The PDK used here is IHP SG13G2 with a modified .lib file: the timing, capacitance and power values were changed, while the .lef, .gds and wire RC files are unchanged. All results below are for the modified .lib, and differ from what the original PDK gives.

$ cat src/rtl/mem_ctrl_pkg.sv
// Shared definitions for the memory request path.
//  - MODE_* : request mode encoding, also used by the front-panel I/O controller
//  - bridge_state_t : one-hot state encoding of mem_request_bridge
//  - mode_is_valid() : true for the two modes that start an Avalon transaction
package mem_ctrl_pkg;

  localparam logic [1:0] MODE_IDLE  = 2'b00;
  localparam logic [1:0] MODE_READ  = 2'b01;
  localparam logic [1:0] MODE_WRITE = 2'b10;

  typedef enum logic [5:0] {
    ST_IDLE    = 6'b000001,
    ST_RD_CMD  = 6'b000010,
    ST_RD_WAIT = 6'b000100,
    ST_WR_CMD  = 6'b001000,
    ST_DONE    = 6'b010000,
    ST_REARM   = 6'b100000
  } bridge_state_t;

  function automatic logic mode_is_valid(input logic [1:0] m);
    return (m == MODE_READ) || (m == MODE_WRITE);
  endfunction

endpackage

$ cat src/rtl/mem_timeout_cnt.sv
// Transaction watchdog counter.
//  clk      in  system clock
//  reset_n  in  asynchronous active-low reset
//  clear    in  synchronous clear (request accepted)
//  enable   in  count this cycle (transaction in flight)
//  expired  out count has reached TIMEOUT_CYCLES-1
// The count saturates at its terminal value so expired stays asserted
// until the next clear.
module mem_timeout_cnt #(
  parameter int TIMEOUT_CYCLES = 1024
) (
  input  logic clk,
  input  logic reset_n,
  input  logic clear,
  input  logic enable,
  output logic expired
);

  localparam int CNT_W = $clog2(TIMEOUT_CYCLES);
  localparam logic [CNT_W-1:0] LAST = CNT_W'(TIMEOUT_CYCLES - 1);

  logic [CNT_W-1:0] cnt;

  always_ff @(posedge clk or negedge reset_n) begin
    if (!reset_n) begin
      cnt <= '0;
    end else if (clear) begin
      cnt <= '0;
    end else if (enable && (cnt != LAST)) begin
      cnt <= cnt + 1'b1;
    end
  end

  assign expired = (cnt == LAST);

endmodule

$ cat src/rtl/mem_request_bridge.sv
// Converts the I/O controller's level-held request into one single-word
// Avalon-MM master transaction and returns a one-cycle completion pulse.
//  clk, reset_n                 clock, asynchronous active-low reset
//  io_req, mode, address,
//  write_data                   request from the I/O controller (sampled at accept)
//  mem_done                     one-cycle completion pulse (success, abort, invalid)
//  read_data                    last successfully read word
//  mem_err                      error flag, valid with mem_done, cleared at next accept
//  busy                         accept through the mem_done cycle
//  avm_*                        Avalon-MM master interface (single word, full byteenable)
module mem_request_bridge
  import mem_ctrl_pkg::*;
#(
  parameter int ADDR_W         = 25,
  parameter int DATA_W         = 16,
  parameter int TIMEOUT_CYCLES = 1024
) (
  input  logic                  clk,
  input  logic                  reset_n,
  input  logic                  io_req,
  input  logic [1:0]            mode,
  input  logic [ADDR_W-1:0]     address,
  input  logic [DATA_W-1:0]     write_data,
  output logic                  mem_done,
  output logic [DATA_W-1:0]     read_data,
  output logic                  mem_err,
  output logic                  busy,
  output logic [ADDR_W-1:0]     avm_address,
  output logic                  avm_read,
  output logic                  avm_write,
  output logic [DATA_W-1:0]     avm_writedata,
  output logic [DATA_W/8-1:0]   avm_byteenable,
  input  logic                  avm_waitrequest,
  input  logic [DATA_W-1:0]     avm_readdata,
  input  logic                  avm_readdatavalid
);

  bridge_state_t state;
  logic          accept;
  logic          in_flight;
  logic          tmo_expired;

  assign accept    = (state == ST_IDLE) && io_req;
  assign in_flight = (state == ST_RD_CMD) || (state == ST_RD_WAIT) || (state == ST_WR_CMD);

  assign avm_byteenable = '1;

  mem_timeout_cnt #(
    .TIMEOUT_CYCLES(TIMEOUT_CYCLES)
  ) u_timeout (
    .clk     (clk),
    .reset_n (reset_n),
    .clear   (accept),
    .enable  (in_flight),
    .expired (tmo_expired)
  );

  // In every in-flight state the completion condition is tested before the
  // timeout, so a completion in the expiry cycle is reported as success.
  always_ff @(posedge clk or negedge reset_n) begin
    if (!reset_n) begin
      state         <= ST_IDLE;
      mem_done      <= 1'b0;
      read_data     <= '0;
      mem_err       <= 1'b0;
      busy          <= 1'b0;
      avm_address   <= '0;
      avm_read      <= 1'b0;
      avm_write     <= 1'b0;
      avm_writedata <= '0;
    end else begin
      mem_done <= 1'b0;
      unique case (state)
        ST_IDLE: begin
          if (io_req) begin
            busy        <= 1'b1;
            mem_err     <= 1'b0;
            avm_address <= address;
            if (!mode_is_valid(mode)) begin
              state    <= ST_DONE;
              mem_done <= 1'b1;
              mem_err  <= 1'b1;
            end else if (mode == MODE_READ) begin
              state    <= ST_RD_CMD;
              avm_read <= 1'b1;
            end else begin
              state         <= ST_WR_CMD;
              avm_write     <= 1'b1;
              avm_writedata <= write_data;
            end
          end
        end
        ST_RD_CMD: begin
          if (!avm_waitrequest) begin
            avm_read <= 1'b0;
            state    <= ST_RD_WAIT;
          end else if (tmo_expired) begin
            avm_read <= 1'b0;
            state    <= ST_DONE;
            mem_done <= 1'b1;
            mem_err  <= 1'b1;
          end
        end
        ST_RD_WAIT: begin
          if (avm_readdatavalid) begin
            read_data <= avm_readdata;
            state     <= ST_DONE;
            mem_done  <= 1'b1;
          end else if (tmo_expired) begin
            state    <= ST_DONE;
            mem_done <= 1'b1;
            mem_err  <= 1'b1;
          end
        end
        ST_WR_CMD: begin
          if (!avm_waitrequest) begin
            avm_write <= 1'b0;
            state     <= ST_DONE;
            mem_done  <= 1'b1;
          end else if (tmo_expired) begin
            avm_write <= 1'b0;
            state     <= ST_DONE;
            mem_done  <= 1'b1;
            mem_err   <= 1'b1;
          end
        end
        ST_DONE: begin
          busy  <= 1'b0;
          state <= ST_REARM;
        end
        ST_REARM: begin
          // A request level still held from the finished transaction must
          // not start another one.
          if (!io_req) state <= ST_IDLE;
        end
        default: state <= ST_IDLE;
      endcase
    end
  end

endmodule

$ cat config.mk
export PLATFORM = ihp-sg13g2
export DESIGN_NAME = mem_request_bridge
export DESIGN_NICKNAME = d
export VERILOG_FILES = /design/src/rtl/mem_ctrl_pkg.sv /design/src/rtl/mem_timeout_cnt.sv /design/src/rtl/mem_request_bridge.sv
export SDC_FILE = /design/constraint.sdc
export NUM_CORES = 1
export LEC_CHECK = 0
export BUFFER_PORTS_ARGS = -buffer_cell sg13g2_buf_2
export CORE_MARGIN = 20
export CORE_UTILIZATION = 35
export DETAILED_ROUTE_END_ITERATION = 6
export LIB_FILES = /design/modified/sg13g2_stdcell_typ_1p20V_25C.lib
export SYNTH_ARGS = -nofsm -noshare
export SYNTH_HDL_FRONTEND = slang
export SYNTH_HIERARCHICAL = 1
export SYNTH_SLANG_ARGS = --single-unit
$ cat constraint.sdc
create_clock -name clk -period 1.3 [get_ports clk]
set_input_delay 0.26 -clock clk [delete_from_list [all_inputs] [get_ports clk]]
set_output_delay 0.26 -clock clk [all_outputs]
set_load 0.1 [all_outputs]
$ cat ihp-sg13g2_excerpts/config.mk
# Excerpt of ihp-sg13g2/config.mk
# The design's config.mk overrides what is set with ?=.
export DONT_USE_CELLS += \
sg13g2_lgcp_1 \
sg13g2_sighold \
sg13g2_slgcp_1 \
sg13g2_dfrbp_2
export CORE_MARGIN ?= 17.5
export PLACE_DENSITY ?= 0.65
export MIN_ROUTING_LAYER    ?= Metal2
export MAX_ROUTING_LAYER    ?= Metal5
$ cat ihp-sg13g2_excerpts/tech.lef
# Excerpt of ihp-sg13g2/lef/sg13g2_tech.lef
LAYER Metal1
  TYPE ROUTING ;
  DIRECTION HORIZONTAL ;
  PITCH 0.42 ;
  WIDTH 0.16 ;
END Metal1
LAYER Metal2
  TYPE ROUTING ;
  DIRECTION VERTICAL ;
  PITCH 0.48 ;
  WIDTH 0.20 ;
END Metal2
LAYER Metal3
  TYPE ROUTING ;
  DIRECTION HORIZONTAL ;
  PITCH 0.42 ;
  WIDTH 0.20 ;
END Metal3
LAYER Metal4
  TYPE ROUTING ;
  DIRECTION VERTICAL ;
  PITCH 0.48 ;
  WIDTH 0.20 ;
END Metal4
LAYER Metal5
  TYPE ROUTING ;
  DIRECTION HORIZONTAL ;
  PITCH 0.42 ;
  WIDTH 0.20 ;
END Metal5
# Excerpt of ihp-sg13g2/lef/sg13g2_stdcell.lef
SITE CoreSite
  CLASS CORE ;
  SIZE 0.48 BY 3.78 ;
END CoreSite
$ cat ihp-sg13g2_excerpts/setRC.tcl
# Excerpt of ihp-sg13g2/setRC.tcl
# kohm/um and pF/um, for estimates until the routed wires are extracted.
set_layer_rc -layer Metal2 -resistance 2.53519E-03 -capacitance 1.69121E-04
set_layer_rc -layer Metal3 -resistance 1.54329E-03 -capacitance 1.82832E-04
set_layer_rc -layer Metal4 -resistance 6.31424E-04 -capacitance 1.66454E-04
set_layer_rc -layer Metal5 -resistance 6.84051E-04 -capacitance 8.57431E-05
set_wire_rc -signal -resistance 2.07259E-03 -capacitance 1.73072E-04
set_wire_rc -clock -resistance 2.48603E-03 -capacitance 1.44812E-04
$ cat ihp-sg13g2_excerpts/modified/cells.lib
/* modified .lib (not the original values) */
/* Excerpt of the modified library that the flow read. Cells: for some kinds of gate, the type with
   the most instances after synthesis of run 1. Some cells of the worst setup path after layout of
   run 1 are included. Delay tables are given for some arcs of that path, cut to the rows and
   columns near its slews and loads. Of an arc's conditions, only those that set its delay on the
   path are kept. Further tables are examples, with their first few index points only. Everything
   else is left out. */
/* /design/modified/sg13g2_stdcell_typ_1p20V_25C.lib (modified) */
library (sg13g2_stdcell_typ_1p20V_25C) {
  delay_model : table_lookup;
  capacitive_load_unit (1,pf);
  leakage_power_unit : "1pW";
  time_unit : "1ns";
  voltage_unit : "1V";
  input_threshold_pct_fall : 50;
  input_threshold_pct_rise : 50;
  nom_voltage : 1.2;
  output_threshold_pct_fall : 50;
  output_threshold_pct_rise : 50;
  slew_lower_threshold_pct_fall : 20;
  slew_lower_threshold_pct_rise : 20;
  slew_upper_threshold_pct_fall : 80;
  slew_upper_threshold_pct_rise : 80;
  power_lut_template (POWER_7x7ds1) {
    variable_1 : input_transition_time;
    variable_2 : total_output_net_capacitance;
  }
  lu_table_template (TIMING_DELAY_7x7ds1) {
    variable_1 : input_net_transition;
    variable_2 : total_output_net_capacitance;
  }
  power_lut_template (passive_POWER_7x1ds1) {
    variable_1 : input_transition_time;
  }
  cell (sg13g2_a21oi_1) {
    area : 9.072;
    cell_leakage_power : 122.49;
    pin (Y) {
      direction : "output";
      function : "!((A1*A2)+B1)";
    }
    pin (A1) {
      direction : "input";
      capacitance : 0.00250155;
    }
    pin (A2) {
      direction : "input";
      capacitance : 0.00253108;
    }
    pin (B1) {
      direction : "input";
      capacitance : 0.00238898;
    }
  }
  cell (sg13g2_a221oi_1) {
    area : 14.5152;
    pin (Y) {
      direction : "output";
      function : "!((A1*A2)+(B1*B2)+C1)";
      timing () {
        related_pin : "A2";
        timing_sense : negative_unate;
        timing_type : combinational;
        when : "(A1 * B1 * !B2 * !C1)";
        cell_rise (TIMING_DELAY_7x7ds1) {
          index_1 ("0.0186, 0.0966");
          index_2 ("0.001, 0.0234");
          values ( \
            "0.107945, 0.289634", \
            "0.135488, 0.318321" \
          );
        }
      }
    }
    pin (A1) {
      direction : "input";
      capacitance : 0.00246224;
    }
    pin (A2) {
      direction : "input";
      capacitance : 0.00249205;
    }
    pin (B1) {
      direction : "input";
      capacitance : 0.00242736;
    }
    pin (B2) {
      direction : "input";
      capacitance : 0.00250709;
    }
    pin (C1) {
      direction : "input";
      capacitance : 0.0023704;
    }
  }
  cell (sg13g2_and2_1) {
    area : 9.072;
    cell_leakage_power : 144.491;
    pin (X) {
      direction : "output";
      function : "(A*B)";
    }
    pin (A) {
      direction : "input";
      capacitance : 0.00261884;
    }
    pin (B) {
      direction : "input";
      capacitance : 0.0026122;
    }
  }
  cell (sg13g2_and3_1) {
    area : 12.7008;
    pin (X) {
      direction : "output";
      function : "(A*B*C)";
      timing () {
        related_pin : "C";
        timing_sense : positive_unate;
        timing_type : combinational;
        cell_rise (TIMING_DELAY_7x7ds1) {
          index_1 ("0.0186, 0.0966, 0.174, 0.3294");
          index_2 ("0.001, 0.0234");
          values ( \
            "0.0669279, 0.115911", \
            "0.0858, 0.135207", \
            "0.0993064, 0.149661", \
            "0.119912, 0.172209" \
          );
        }
      }
    }
    pin (A) {
      direction : "input";
      capacitance : 0.00261179;
    }
    pin (B) {
      direction : "input";
      capacitance : 0.00258984;
    }
    pin (C) {
      direction : "input";
      capacitance : 0.00259815;
    }
  }
  cell (sg13g2_buf_1) {
    area : 7.2576;
    pin (X) {
      direction : "output";
      function : "A";
      timing () {
        related_pin : "A";
        timing_sense : positive_unate;
        timing_type : combinational;
        cell_rise (TIMING_DELAY_7x7ds1) {
          index_1 ("0.0186, 0.0966, 0.174");
          index_2 ("0.001, 0.0234, 0.039, 0.0648");
          values ( \
            "0.0372757, 0.0864863, 0.119168, 0.173114", \
            "0.0622307, 0.111921, 0.144656, 0.198517", \
            "0.077841, 0.128084, 0.160757, 0.214709" \
          );
        }
      }
    }
    pin (A) {
      direction : "input";
      capacitance : 0.00169754;
    }
  }
  cell (sg13g2_buf_2) {
    area : 9.072;
    cell_leakage_power : 208.777;
    pin (X) {
      direction : "output";
      function : "A";
    }
    pin (A) {
      direction : "input";
      capacitance : 0.00196444;
    }
  }
  cell (sg13g2_dfrbpq_1) {
    area : 48.9888;
    cell_leakage_power : 541.147;
    pin (Q) {
      direction : "output";
      function : "IQ";
      timing () {
        related_pin : "CLK";
        timing_sense : non_unate;
        timing_type : rising_edge;
        cell_fall (TIMING_DELAY_7x7ds1) {
          index_1 ("0.0186, 0.0966, 0.174");
          index_2 ("0.001, 0.0234, 0.039");
          values ( \
            "0.137314, 0.186115, 0.216921", \
            "0.170786, 0.219699, 0.250627", \
            "0.193288, 0.242175, 0.273069" \
          );
        }
      }
    }
    pin (CLK) {
      direction : "input";
      capacitance : 0.0026312;
      internal_power () {
        rise_power (passive_POWER_7x1ds1) {
          index_1 ("0.0186, 0.0966, 0.174");
          values ( \
            "0.0109363, 0.0105539, 0.01058" \
          );
        }
      }
    }
    pin (D) {
      direction : "input";
      capacitance : 0.00134864;
    }
    pin (RESET_B) {
      direction : "input";
      capacitance : 0.00483233;
    }
    ff (IQ,IQN) {
      clear : "RESET_B'";
      clocked_on : "CLK";
      next_state : "D";
    }
  }
  cell (sg13g2_inv_1) {
    area : 5.4432;
    cell_leakage_power : 49.1425;
    pin (Y) {
      direction : "output";
      function : "!(A)";
      timing () {
        related_pin : "A";
        timing_sense : negative_unate;
        timing_type : combinational;
        cell_rise (TIMING_DELAY_7x7ds1) {
          index_1 ("0.0186, 0.0966");
          index_2 ("0.001, 0.0234, 0.039");
          values ( \
            "0.0146009, 0.0602768, 0.0909773", \
            "0.0282817, 0.0904391, 0.122363" \
          );
        }
      }
    }
    pin (A) {
      direction : "input";
      capacitance : 0.00312552;
    }
  }
  cell (sg13g2_mux2_1) {
    area : 18.144;
    cell_leakage_power : 145.34;
    pin (X) {
      direction : "output";
      function : "(!S*A0)+(S*A1)";
      timing () {
        related_pin : "A0";
        timing_sense : positive_unate;
        timing_type : combinational;
        cell_rise (TIMING_DELAY_7x7ds1) {
          index_1 ("0.0186, 0.0966, 0.174");
          index_2 ("0.001, 0.0234, 0.039");
          values ( \
            "0.0606548, 0.114873, 0.148953", \
            "0.08792, 0.142394, 0.176548", \
            "0.106474, 0.161633, 0.195897" \
          );
        }
      }
      internal_power () {
        related_pin : "S";
        rise_power (POWER_7x7ds1) {
          index_1 ("0.0186, 0.0966, 0.174");
          index_2 ("0.001, 0.0234");
          values ( \
            "0.00635374, 0.00662016", \
            "0.0062898, 0.00654271", \
            "0.00626796, 0.00647131" \
          );
        }
      }
    }
    pin (A0) {
      direction : "input";
      capacitance : 0.00239127;
    }
    pin (A1) {
      direction : "input";
      capacitance : 0.00248076;
    }
    pin (S) {
      direction : "input";
      capacitance : 0.00434327;
    }
  }
  cell (sg13g2_nand2_1) {
    area : 7.2576;
    cell_leakage_power : 64.9965;
    pin (Y) {
      direction : "output";
      function : "!(A*B)";
    }
    pin (A) {
      direction : "input";
      capacitance : 0.00227988;
    }
    pin (B) {
      direction : "input";
      capacitance : 0.00235271;
    }
  }
  cell (sg13g2_nand3_1) {
    area : 9.072;
    pin (Y) {
      direction : "output";
      function : "!(A*B*C)";
      timing () {
        related_pin : "B";
        timing_sense : negative_unate;
        timing_type : combinational;
        cell_fall (TIMING_DELAY_7x7ds1) {
          index_1 ("0.0186, 0.0966");
          index_2 ("0.001, 0.0234");
          values ( \
            "0.0485165, 0.171665", \
            "0.0721638, 0.202989" \
          );
        }
      }
    }
    pin (A) {
      direction : "input";
      capacitance : 0.00227502;
    }
    pin (B) {
      direction : "input";
      capacitance : 0.0023775;
    }
    pin (C) {
      direction : "input";
      capacitance : 0.00235354;
    }
  }
  cell (sg13g2_nor3_1) {
    area : 9.072;
    cell_leakage_power : 68.4606;
    pin (Y) {
      direction : "output";
      function : "!(A+B+C)";
      timing () {
        related_pin : "C";
        timing_sense : negative_unate;
        timing_type : combinational;
        cell_rise (TIMING_DELAY_7x7ds1) {
          index_1 ("0.0186, 0.0966");
          index_2 ("0.001, 0.0234");
          values ( \
            "0.0522215, 0.243108", \
            "0.0759316, 0.271054" \
          );
        }
      }
    }
    pin (A) {
      direction : "input";
      capacitance : 0.00258944;
    }
    pin (B) {
      direction : "input";
      capacitance : 0.00259914;
    }
    pin (C) {
      direction : "input";
      capacitance : 0.00249293;
    }
  }
  cell (sg13g2_o21ai_1) {
    area : 9.072;
    cell_leakage_power : 94.98;
    pin (Y) {
      direction : "output";
      function : "!((A1+A2)*B1)";
      timing () {
        related_pin : "A1";
        timing_sense : negative_unate;
        timing_type : combinational;
        cell_rise (TIMING_DELAY_7x7ds1) {
          index_1 ("0.0186, 0.0966");
          index_2 ("0.001, 0.0234, 0.039");
          values ( \
            "0.0454522, 0.152066, 0.225069", \
            "0.0648368, 0.174102, 0.247297" \
          );
        }
      }
      internal_power () {
        related_pin : "B1";
        rise_power (POWER_7x7ds1) {
          index_1 ("0.0186, 0.0966");
          index_2 ("0.001, 0.0234, 0.039");
          values ( \
            "0.00177792, 0.00231708, 0.00230907", \
            "0.00161691, 0.00206929, 0.0021102" \
          );
        }
      }
    }
    pin (A1) {
      direction : "input";
      capacitance : 0.0030344;
    }
    pin (A2) {
      direction : "input";
      capacitance : 0.00300654;
    }
    pin (B1) {
      direction : "input";
      capacitance : 0.00288867;
    }
  }
  cell (sg13g2_or2_1) {
    area : 9.072;
    cell_leakage_power : 59.7454;
    pin (X) {
      direction : "output";
      function : "(A+B)";
      timing () {
        related_pin : "A";
        timing_sense : positive_unate;
        timing_type : combinational;
        cell_fall (TIMING_DELAY_7x7ds1) {
          index_1 ("0.0186, 0.0966");
          index_2 ("0.001, 0.0234");
          values ( \
            "0.0537824, 0.0912781", \
            "0.070811, 0.108784" \
          );
        }
      }
    }
    pin (A) {
      direction : "input";
      capacitance : 0.00227125;
    }
    pin (B) {
      direction : "input";
      capacitance : 0.00211335;
    }
  }
  cell (sg13g2_tiehi) {
    area : 7.2576;
    cell_leakage_power : 56.3241;
    pin (L_HI) {
      direction : "output";
      function : "1";
    }
  }
  cell (sg13g2_xor2_1) {
    area : 14.5152;
    cell_leakage_power : 190.362;
    pin (X) {
      direction : "output";
      function : "(A^B)";
      timing () {
        related_pin : "A";
        timing_sense : non_unate;
        timing_type : combinational;
        cell_rise (TIMING_DELAY_7x7ds1) {
          index_1 ("0.0186, 0.0966, 0.174");
          index_2 ("0.001, 0.0234, 0.039");
          values ( \
            "0.0599007, 0.19448, 0.286654", \
            "0.0890864, 0.228242, 0.320716", \
            "0.106947, 0.256663, 0.34991" \
          );
        }
      }
    }
    pin (A) {
      direction : "input";
      capacitance : 0.00407914;
    }
    pin (B) {
      direction : "input";
      capacitance : 0.00364628;
    }
  }
}
(results with the modified .lib)
======== After elaboration in Yosys (flattened, before gate mapping) ========
Index checks and enable logic that the tools add are counted.
operators by class
  $add $sub $neg .......................... 1
  $mul .................................... 0
  divide/modulo/power cells ............... 0
  order comparisons ....................... 0
  equality and inequality tests ........... 19
  shifts and indexed selects .............. 0
  multiplexer cells ....................... 35
  bitwise gates (word level) .............. 1
  reduce and logical (&&, ||, !) cells .... 19
operators by type and width
  cell                                                                     count
  6-bit two-way mux                                                        6
  6-bit one-hot mux with 6 select lines                                    1
  10-bit two-way mux                                                       2
  1-bit two-way mux                                                        19
  10-bit by 1-bit adder with 10-bit output, second input constant          1
  10-bit equality test, second input constant                              1
  10-bit inequality test, second input constant                            1
  5-bit AND reduction                                                      2
  2-bit inequality test, second input constant                             4
  2-bit AND reduction                                                      4
  4-bit AND reduction                                                      2
  2-bit nonzero test                                                       4
  6-bit by 1-bit equality test with 1-bit output, second input constant    1
  6-bit by 2-bit equality test with 1-bit output, second input constant    1
  6-bit by 3-bit equality test with 1-bit output, second input constant    1
  6-bit by 4-bit equality test with 1-bit output, second input constant    1
  6-bit by 5-bit equality test with 1-bit output, second input constant    1
  6-bit equality test, second input constant                               1
  2-bit by 1-bit inequality test with 1-bit output, second input constant  3
  3-bit inequality test, second input constant                             2
  1-bit one-hot mux with 2 select lines                                    3
  5-bit two-way mux                                                        1
  4-bit two-way mux                                                        1
  1-bit one-hot mux with 4 select lines                                    1
  other kinds (8)                                                          11
word-level totals
  bits in registers ....................... 78
  latch bits .............................. 0
  memory bits (writable) .................. 0
  ROM bits ................................ 0
  input bits .............................. 64
  output and inout port bits .............. 64
  word-level logic and storage cells ...... 85
  memories kept ........................... 0

======== Depth between registers and ports, before layout ========
Gate-level depths: netlist of run 1.
  depth in word-level cells ............... 6
  mapped depth ............................ 9
  gate-level depth less buffers ........... 7

======== Modules after synthesis ========
Netlist of run 1, hierarchy kept.
by module, submodules not included
  module              times used  cells an instance  area each (um^2)  seq. area each (um^2)
  mem_request_bridge  1           210                5185.5            3331.2
  mem_timeout_cnt     1           59                 968.9             489.9

======== Worst setup path before layout of run 1 ========
No wires, ideal clock.
  path type ............................... reg2reg
  start ................................... reg state[4]
  end ..................................... reg u_timeout.cnt[8]
  setup time .............................. 0.120 ns
  arrival time ............................ 0.965 ns
  required time ........................... 1.180 ns
  slack ................................... 0.214 ns
  stages on the path, launching flop included .. 10
  buffers on the path ..................... 2
  period minus slack after synthesis ...... 1.086 ns
  cells stage by stage .................... dfrbpq_1 > buf_2 > or2_1 > nor3_1 > nand2_1 > nand2_1 > and3_1 > buf_8 > nand4_1 > a221oi_1
between the ends
  word-level cells in the longest chain between the ends .. 5
  elaborated cells between the ends (all ways) .. 10
  classes of those cells .................. 4 x eq/ne; 1 x mux; 5 x reduce/logical
RTL lines
  item                                                                                                              RTL line                  source
  start: declaration                                                                                                mem_request_bridge.sv:38  bridge_state_t state;
  start signal: assignment                                                                                          mem_request_bridge.sv:62  state <= ST_IDLE;
  start signal: assignment                                                                                          mem_request_bridge.sv:80  state <= ST_DONE;
  start signal: assignment                                                                                          mem_request_bridge.sv:84  state <= ST_RD_CMD;
  6-bit by 2-bit equality test with 1-bit output or 6-bit by 3-bit equality test with 1-bit output (tied branches)  mem_request_bridge.sv:44  assign in_flight = (state == ST_RD_CMD) || (state == ST_RD_WAIT) || (state == ST_WR_CMD);
  1-bit logical OR                                                                                                  mem_request_bridge.sv:44
  1-bit logical OR *                                                                                                mem_request_bridge.sv:44
  via in_flight                                                                                                     mem_request_bridge.sv:40  logic in_flight;
  1-bit logical AND *                                                                                               mem_timeout_cnt.sv:29     end else if (enable && (cnt != LAST)) begin
  2-bit nonzero test (no source line) *                                                                             -
  end signal: assignment                                                                                            mem_timeout_cnt.sv:30     cnt <= cnt + 1'b1;
  end: declaration                                                                                                  mem_timeout_cnt.sv:22     logic [CNT_W-1:0] cnt;
Mark *: on every way through the listed nets, which the timed path passes. The rest lies on a longest branch.
A chain may end at the register's enable or synchronous reset.

======== Worst setup path in the final report of run 1 ========
  start ................................... reg state[4]
  end ..................................... reg u_timeout.cnt[7]
The elaborated chain is that of the path after synthesis.

======== The excerpt's cells in the synthesized netlist of run 1 ========
cells by type
  cell type         count  total area (um^2)
  dfrbpq_1          78     3821.1
  mux2_1            57     1034.2
  o21ai_1           14     127.0
  nand2_1           12     87.1
  inv_1             12     65.3
  a21oi_1           9      81.6
  and2_1            9      81.6
  nand3_1           8      72.6
  nor3_1            8      72.6
  a221oi_1          4      58.1
  and3_1            4      50.8
  buf_2             4      36.3
  buf_1             4      29.0
  or2_1             3      27.2
  xor2_1            2      29.0
  tiehi             1      7.3
  other types (16)  40     473.5
  all cells         269    6154.4

======== Cell delays on the worst setup path of the routed design of run 1 ========
With extracted wires. A load is pins plus wire; the timer also models wire resistance, so a delay can differ from the table's value at that load.
launch
  path type ............................... reg2reg
  launch clock arrival .................... 0.2131 ns
arc by arc
  cell type  pins      edge in and out  input wire delay (ns)  input slew (ns)  load (pF)  arc delay (ns)
  dfrbpq_1   CLK -> Q  rise -> fall     0.0000                 0.0225           0.0299     0.2002
  or2_1      A -> X    fall -> fall     0.0004                 0.0864           0.0065     0.0779
  nor3_1     C -> Y    fall -> rise     0.0000                 0.0219           0.0084     0.1159
  nand2_1    A -> Y    rise -> fall     0.0001                 0.1335           0.0093     0.0954
  nand2_1    B -> Y    fall -> rise     0.0001                 0.0734           0.0216     0.1040
  and3_1     C -> X    rise -> rise     0.0002                 0.1008           0.0054     0.0963
  buf_1      A -> X    rise -> rise     0.0000                 0.0267           0.0300     0.1027
  nand3_1    B -> Y    rise -> fall     0.0002                 0.0958           0.0043     0.0911
  a221oi_1   A2 -> Y   fall -> rise     0.0000                 0.0624           0.0024     0.1344
end of the path
  arrival time ............................ 1.2321 ns
  required time ........................... 1.3919 ns
  slack ................................... 0.1598 ns

(results with the modified .lib)
==> impl_metrics.ini, run 1 <==
[worst_setup_path]
setup.worst_path.class = reg2reg
timing.critical_path.cells = or2_1 -> nor3_1 -> nand2_1 -> nand2_1 -> and3_1 -> buf_1 -> nand3_1 -> a221oi_1
timing.critical_path.arrival_ns = 1.23
cp-end-kind = flop
crit_top_cell = nand2_1
critical_path.top_delay_family = simple AND/OR/NAND/NOR gates
critPathSlowestCell = dfrbpq_1
worst-endpoint-required_ns = 1.39
worstPathBufferInverterCount = 1
worstPathMaxFanout = 8
critical-path-max-stage-delay_ns = 0.20
startpoint_type = flop

[sta]
max_slew_margin_pct = 89.0
timing.hold.ws_ns = 0.193
finalHoldViolCount = 0
share_of_the_cycle_needed_by_the_critical_path_after_routing_pct = 87.7
clock_skew_ns = 0.00395
slew_viol_final = 0
max_freq_ghz = 0.877
final_period_minus_worst_setup_slack_ns = 1.14
fin_tns_setup_ns = 0
setup-violations-final = 0
rsz0062_at_grt = false
timing_worst_slew_pin_value_ns = 0.277
fanout_violations = 1

[outcome]
violations = fanout limit
outcome = complete, but fails checks

[clocking]
cts_hold_buffers = 0
clock_sink_count = 78
cts_buffers = 17
max-clock-path-buffers = 2
cts.htree.levels = 4
cts_resized = 0
worstSkewPairLatency_ns = 0.21
clock_tree_from_tritoncts = done
ctsRootBufferMaster = buf_4
postCtsSetupBuffers = 0
worst_setup_hold_path_clk_slew_ns = 0.02

[final_layout]
area_of_the_multi_input_gates_sq_mm = 0.00211
post_route_cells_drive_above_1_share_pct = 35.8
antenna_cells = 0
n_fill_cell = 1001
final-seq-area_sq_mm = 0.00382
area_growth_syn_to_layout_pct = 26.5
design.final.nets = 494

[floorplan]
floorplan.die_area_sq_mm = 0.0298
design.portCount = 128
dieWidth_um = 173
core_area_sq_mm = 0.0170
initial_utilization_pct = 36.3
std_cell_rows = 34
n_tap_cell = 0
die_y_um = 173

[grt]
antenna_violations_before_repair = 0
grt_use_metal3_pct = 9.73
global_routing_usage_on_metal2_pct = 13.8
first_global_vias = 2717
grt_start_max_net_pins = 17
metal4_usage_pct = 0
gr-max-usage-layer = Metal2
gr-usage-all-layers_pct = 5.77
grt_first_pass_wirelength_mm = 18.6
grt_remaining_overflow = 0

[yosys]
ys_warn_count = 4
most_used_standard_cell_by_instance_count_after_synthesis = dfrbpq_1
yosys.area.top_type_share_pct = 62.1
synth.lib_cells_used.distinct = 32
netlist_instances = 269
synthDominantAreaCellType = dfrbpq_1
postSynthRegisterBits = 78
ys_top_cells_by_area = dfrbpq_1 62%, mux2_1 17%, o21ai_1 2.1%
synthTopCellsByCount = 78 x dfrbpq_1, 57 x mux2_1, 14 x o21ai_1, 12 x inv_1, 12 x nand2_1
yosys_most_used_dff = dfrbpq_1
post_synth_instance_area_sq_mm = 0.00615
seq_area_frac_synth_pct = 62.1
synthesis.area_per_instance_sq_um = 22.9

[detailed_routing]
drt_iter0_markers = 109
avgRoutedWirePerCell_um = 29.9
postRouteAntennaNets = 0
number_of_search_and_repair_iterations_in_the_first_detailed_routing_pass = 4
drc_markers = 0
vias = 2529
vias_per_cell = 5.88
drt-total-wl_mm = 12.9

[run]
cap_violations = 0

[place]
port_buffers = 125
hpwl_mm = 10.4
place.gp.congestion = 0.516

[hold_path]
min-delay-path-class = in2reg

[power]
irDropWorstVdd_v = 0.0138
cellLeakagePower_nw = 608
power_density_mw_per_mm2 = 1330
[cells in the final DEF, fill, tap and decap left out, types with 2 or more instances in the layout]
cell type  count
nor3_1         8
and4_1         4
nor2b_1        3
inv_1         12
buf_4          3
and3_1         4
or2_1          3
nand3_1        8
buf_2        130
mux2_1        57
buf_8         16
o21ai_1       14
xor2_1         2
nand2_1       12
nor2_1         7
a21o_1         2
a21oi_1        9
buf_1         23
tiehi          2
nor4_1         2
nand2b_1       3
nand3b_1       4
dfrbpq_1      78
nand4_1        5
a221oi_1       4
and2_1         9
[kinds of logic after synthesis]
| group | count (synthesis) | synth area share (%) |
|---|---|---|
| multiplexers | 57 | 16.8 |
| AND/OR/NAND/NOR | 76 | 12.1 |
| buffers and inverters | 25 | 3.54 |
| XOR/XNOR | 2 | 0.472 |
| flip-flops | 78 | 62.1 |
| AO/OA/AOI/OAI | 30 | 4.92 |
| other | 1 | 0.118 |
[per-layer routing]
metal	part of all wire, %	routed length (um)	up-vias
Metal1	-	-	1337
Metal2	52	6640	1157
Metal3	47	6070	35
Metal4	1.1	139	0
Metal5	0	0	-
[through the flow]
stage | power, mW | worst slack (ns) | instance area, sq um | utilization (%) | instances
final | 10.3 | 0.160 | 7790 | 45.9 | 430
after global routing | 10.7 | 0.0657 | 7790 | 45.9 | 430
after CTS | 10.4 | 0.177 | 7790 | 45.9 | 430
after detailed placement | 9.11 | 0.185 | 7370 | 43.4 | 411
after global placement | 9.06 | 0.247 | 7370 | 43.4 | 411
after floorplan | 8.23 | 0.214 | 6160 | - | 270
[registers in the layout, indices dropped and copies added, names as in the netlist]
name,cells
avm_address,25
avm_read,1
avm_write,1
avm_writedata,16
busy,1
mem_done,1
mem_err,1
read_data,16
state,6
u_timeout/cnt,10
[power by group]
| group | internal (mW) | switching (mW) |
|---|---|---|
| clock | 0.730 | 0.556 |
| combinational | 0.905 | 3.45 |
| sequential | 4.41 | 0.285 |
[area by class of cell]
class	instances	share of cell area [%]
repair buffers	153	17.3
tie cells	2	0.186
clock buffers	19	5.41
multi-input cells	165	27.1
flip-flops and latches	78	49.1
inverters	13	0.979
[path summary, 6_finish.rpt]
check / startpoint / to / slack (ns) / depth (start not counted)
max: state[4] / u_timeout/cnt[7] / 0.16 / 8
max in group asynchronous: reset_n / read_data[6] / 0.74 / 3
min: address[22] / avm_address[22] / 0.19 / 2
min in group asynchronous: reset_n / state[3] / 0.34 / 2
max reg2reg: state[4] / u_timeout/cnt[7] / 0.16 / 8
min reg2reg: avm_write / avm_write / 0.25 / 2
Note: power is estimated with default switching activity, not from simulation.
==> run 2, diff against run 1 <==
- CORE_UTILIZATION: 35 -> 45
- CTS_CLUSTER_SIZE: not set -> 6
- GPL_TIMING_DRIVEN: not set -> 0
- PLACE_DENSITY: not set -> 0.74
(results with the modified .lib)
==> impl_metrics.ini, run 2 (same netlist as run 1, synthesis figures left out) <==
[sta]
clock_skew_ns = 0.00176
rsz0062_at_grt = false
setup-violations-final = 0
final_period_minus_worst_setup_slack_ns = 1.22
slew_viol_final = 0
share_of_the_cycle_needed_by_the_critical_path_after_routing_pct = 93.5
fin_tns_setup_ns = 0
setup_slack_ns = 0.0848
max_slew_margin_pct = 92.0
timing_worst_slew_pin_value_ns = 0.201
finalHoldViolCount = 0
max_freq_ghz = 0.823
fanout_violations = 1
timing.hold.ws_ns = 0.198

[clocking]
ctsRootBufferMaster = buf_4
cts.htree.levels = 4
cts_hold_buffers = 0
clock_tree_from_tritoncts = done
max-clock-path-buffers = 2
cts_buffers = 17
worstSkewPairLatency_ns = 0.21
clock_sink_count = 78
worst_setup_hold_path_clk_slew_ns = 0.02

[place]
place_worst_setup_slack_ns = -0.142
hpwl_mm = 10.3
place.gp.congestion = 0.532
port_buffers = 124
placedInstanceArea_sq_mm = 0.00743

[floorplan]
die_y_um = 157
core_area_sq_mm = 0.0132
n_tap_cell = 0
std_cell_rows = 30
initial_utilization_pct = 46.5
floorplan.die_area_sq_mm = 0.0246
dieWidth_um = 157
design.portCount = 128

[grt]
grt_remaining_overflow = 0
grt_first_pass_wirelength_mm = 19.1
gr-usage-all-layers_pct = 7.10
antenna_violations_before_repair = 0
grt_start_max_net_pins = 17
first_global_vias = 2816

[detailed_routing]
avgRoutedWirePerCell_um = 29.6
metal4_wire_length_um = 189
drt-total-wl_mm = 12.9
drc_markers = 0
number_of_search_and_repair_iterations_in_the_first_detailed_routing_pass = 4
highest_layer_used_for_signal_routing = Metal5
metal3_wirelength_from_detailed_routing_mm = 5.99
vias_per_cell = 5.96
postRouteAntennaNets = 0
vias = 2585
detail_route.wirelength.metal2_mm = 6.68
drt_iter0_markers = 76

[power]
power_density_mw_per_mm2 = 1320
irDropWorstVdd_v = 0.0120
cellLeakagePower_nw = 388
total_power_mw = 10.4

[final_layout]
layout.cells.most_common_list = 130 x buf_2, 77 x dfrbpq_1, 57 x mux2_1, 22 x buf_1, 18 x buf_8
antenna_cells = 0
reg.largest.list = avm_address x25, avm_writedata x16, read_data x16
flip_flop_count_of_the_largest_register_after_layout = 25
layout.cells.most_common = buf_2
area_growth_syn_to_layout_pct = 28.2
post_route_cells_drive_above_1_share_pct = 37.6
design_area_sq_mm = 0.00789
max_flop_register = avm_address
design.final.nets = 498
n_fill_cell = 650

[hold_path]
min-delay-path-class = in2reg

[worst_setup_path]
setup.worst_path.class = reg2reg
timing.critical_path.arrival_ns = 1.32
worstPathMaxFanout = 8
cp-end-kind = flop
startpoint_type = flop
worst-endpoint-required_ns = 1.41

[outcome]
outcome = complete, but fails checks
violations = fanout limit

[run]
cap_violations = 0
## run 2: cell count changes in the layout (fill, tap and decap cells not counted), sizes merged
cell / previous run / this run
buf: 172 / 176
## run 2: timing repair
| item | in CTS | in global routing |
|---|---|---|
| resized for setup | 4 | 4 |
| pin swaps | 2 | 0 |
| setup buffers | 2 | 0 |
| endpoints found under the setup margin | 16 | 14 |
## run 2: power by group
group          switching, mW  internal (mW)  total [mW]
clock network          0.558          0.730        1.29
logic                   3.49          0.947        4.44
registers              0.243           4.41        4.65
total                   4.29           6.08        10.4
## run 2: worst paths after layout
kind	depth (start not counted)	slack, ns	startpoint	endpoint
max in group asynchronous	4	0.63	reset_n	avm_address[24]
max reg2reg	11	0.08	state[0]	avm_writedata[7]
max	11	0.08	state[0]	avm_writedata[7]
min	2	0.20	address[15]	avm_address[15]
min in group asynchronous	3	0.41	reset_n	read_data[15]
min reg2reg	2	0.24	avm_write	avm_write
## run 2: cell type report
type / count / area, sq um / share of cell area [%]
Buffer: 12 / 142 / 1.79
Clock buffer: 19 / 421 / 5.34
Inverter: 13 / 76.2 / 0.966
Multi-Input combinational cell: 165 / 2120 / 26.9
Sequential cell: 78 / 3820 / 48.5
Tie cell: 2 / 14.5 / 0.184
Timing Repair Buffer: 145 / 1290 / 16.3
## run 2: per-stage QoR
stage | std cells | util [%]
2_1_floorplan | 270 | -
5_1_grt | 434 | 59.6
6_report | 434 | 59.6
3_3_place_gp | 394 | 55.1
3_5_place_dp | 414 | 56.2
4_1_cts | 435 | 59.6
## run 2: worst max-delay path: stages (launching register included)
cell	delay, ns
dfrbpq_1	0.15
buf_4	0.06
nor4_2	0.14
and2_2	0.11
nand2_2	0.08
inv_4	0.03
buf_2	0.10
nand3b_1	0.10
buf_4	0.09
buf_8	0.06
buf_2	0.09
mux2_1	0.11
## run 2: per-layer routing
metal   global-route usage, %  vias up
Metal1                      -     1350
Metal2                   17.3     1199
Metal3                   11.7       34
Metal4                      0        2
Metal5                      0        -
==> run 3, diff against run 2 <==
- CAP_MARGIN: not set -> 20
- CORE_UTILIZATION: 45 -> 40
- PLACE_DENSITY: 0.74 -> 0.67
(results with the modified .lib)
==> impl_metrics.ini, run 3 (same netlist as run 1, synthesis figures left out) <==
[outcome]
outcome = complete, but fails checks
violations = fanout limit

[detailed_routing]
number_of_search_and_repair_iterations_in_the_first_detailed_routing_pass = 4
postRouteAntennaNets = 0
vias_per_cell = 5.89
metal4_wire_length_um = 44
detail_route.wirelength.metal2_mm = 6.91
avgRoutedWirePerCell_um = 29.8
metal3_wirelength_from_detailed_routing_mm = 5.98
drt-total-wl_mm = 13.0
vias = 2560
drc_markers = 0
drt_iter0_markers = 168

[worst_setup_path]
critPathSlowestCell = nor4_2
startpoint_type = flop
cp-end-kind = flop
worst-endpoint-required_ns = 1.41
critical_path.top_delay_family = simple AND/OR/NAND/NOR gates
worstReg2RegEnd = avm_writedata[12]
setup.worst_path.class = reg2reg
timing.critical_path.arrival_ns = 1.35
worst_r2r_start = state[0]
critical-path-max-stage-delay_ns = 0.18
reg2reg_depth = 11
worstPathBufferInverterCount = 6
worst-r2r-setup-slack_ns = 0.07
timing.critical_path.cells = buf_4 -> nor4_2 -> and2_2 -> nand2_2 -> inv_4 -> buf_2 -> nand3b_1 -> buf_4 -> buf_8 -> buf_2 -> mux2_1
worstPathMaxFanout = 8

[sta]
slew_viol_final = 0
fin_tns_setup_ns = 0
max_slew_margin_pct = 91.6
finalHoldViolCount = 0
fanout_violations = 1
setup_slack_ns = 0.0657
rsz0062_at_grt = false
clock_skew_ns = 0.00458
timing_worst_slew_pin_value_ns = 0.210
share_of_the_cycle_needed_by_the_critical_path_after_routing_pct = 94.9
final_period_minus_worst_setup_slack_ns = 1.23
max_freq_ghz = 0.810
setup-violations-final = 0

[floorplan]
design.portCount = 128
core_area_sq_mm = 0.0150
die_y_um = 164
std_cell_rows = 32
floorplan.die_area_sq_mm = 0.0269
n_tap_cell = 0
dieWidth_um = 164
initial_utilization_pct = 41.1

[final_layout]
area_of_the_multi_input_gates_sq_mm = 0.00212
design_area_sq_mm = 0.00789
antenna_cells = 0
layout.cells.most_common = buf_2
area_growth_syn_to_layout_pct = 28.2
reg.largest.list = avm_address x25, avm_writedata x16, read_data x16
final-seq-area_sq_mm = 0.00382
flip_flop_count_of_the_largest_register_after_layout = 25
finalCoreUtilization_pct = 52.7
design.final.nets = 499
post_route_cells_drive_above_1_share_pct = 37.0
layout.cells.most_common_list = 130 x buf_2, 77 x dfrbpq_1, 57 x mux2_1, 23 x buf_1, 18 x buf_8
n_fill_cell = 817
post_layout_nonfiller_instances = 435
max_flop_register = avm_address

[place]
placedInstanceArea_sq_mm = 0.00743
hpwl_mm = 10.4
placed_cells_incl_taps = 414
place_worst_setup_slack_ns = -0.120
port_buffers = 124
place.gp.congestion = 0.528

[run]
cap_violations = 0

[power]
power_density_mw_per_mm2 = 1320
power_switching_share_pct = 41.5
clkPwrFrac_pct = 12.5
sequentialPowerShare_pct = 44.8
cellLeakagePower_nw = 487
cell_internal_pwr_mw = 6.08
p_comb_share_pct = 42.8
irDropWorstVdd_v = 0.0166
net-switching-power_mw = 4.31

[clocking]
worstSkewPairLatency_ns = 0.22
max-clock-path-buffers = 2
cts_hold_buffers = 0
ctsRootBufferMaster = buf_4
cts.htree.levels = 4
cts_buffers = 17
worst_setup_hold_path_clk_slew_ns = 0.02
clock_sink_count = 78
clock_tree_from_tritoncts = done

[grt]
gr-usage-all-layers_pct = 6.54
first_global_vias = 2756
grt_first_pass_wirelength_mm = 19.3
antenna_violations_before_repair = 0
grt_remaining_overflow = 0
grt_start_max_net_pins = 17

[hold_path]
worst_hold_endpoint = avm_address[14]
timing.hold.worst_path_depth = 2
min-delay-path-class = in2reg
hold_path_startpoint = address[14]
run 3: cell type report:
cell class	instances	area share (%)
buffer	12	1.79
clock buffer	19	5.34
inverter	13	0.966
multi-input combinational	165	26.8
sequential	78	48.5
tie	2	0.184
timing repair buffer	146	16.4
run 3: how the worst max path moves through the flow:
stage,end,slack (ns),start,cells after the start
4_1_cts,avm_address[8],0.004,state[0],10
5_1_grt,avm_writedata[12],0.003,state[0],11
6_report,avm_writedata[12],0.07,state[0],11
3_3_place_gp,u_timeout/cnt[8],-0.05,state[4],8
3_5_place_dp,avm_address[8],-0.12,state[0],10
2_1_floorplan,u_timeout/cnt[8],0.21,state[4],9
run 3: per-stage QoR:
step | hold slack, ns | total power [mW]
after floorplan | 0.246 | 8.23
after global placement | 0.238 | 9.04
after detailed placement | 0.238 | 9.13
after CTS | 0.179 | 10.5
after global routing | 0.159 | 10.8
final | 0.189 | 10.4
run 3: power groups by stage:
stage / Sequential, mW / Combinational, mW / Clock, mW
5_1_grt: 4.72 / 4.63 / 1.41
4_1_cts: 4.66 / 4.48 / 1.33
6_report: 4.65 / 4.45 / 1.29
2_1_floorplan: 7.38 / 0.848 / 0
3_3_place_gp: 4.65 / 4.39 / 0
3_5_place_dp: 4.67 / 4.45 / 0
run 3: routing by layer:
layer / part of all wire [%] / track usage [%] / vias up
Metal1: - / - / 1351
Metal2: 53 / 16.2 / 1185
Metal3: 46 / 10.6 / 18
Metal4: 0.34 / 0 / 6
Metal5: 0.16 / 0 / -
run 3: worst reg2reg max path: stages (launching register included):
cell and delay, ns:
dfrbpq_1 0.14, buf_4 0.06, nor4_2 0.18, and2_2 0.12, nand2_2 0.07, inv_4 0.03, buf_2 0.09, nand3b_1 0.09
buf_4 0.09, buf_8 0.06, buf_2 0.09, mux2_1 0.12
run 3: repair_timing:
| action | CTS | global route |
|---|---|---|
| setup endpoints to repair | 16 | 17 |
| gates resized for setup | 3 | 3 |
| pin swaps | 1 | 1 |
| hold endpoints to repair | 0 | 0 |
| setup buffers | 1 | 2 |
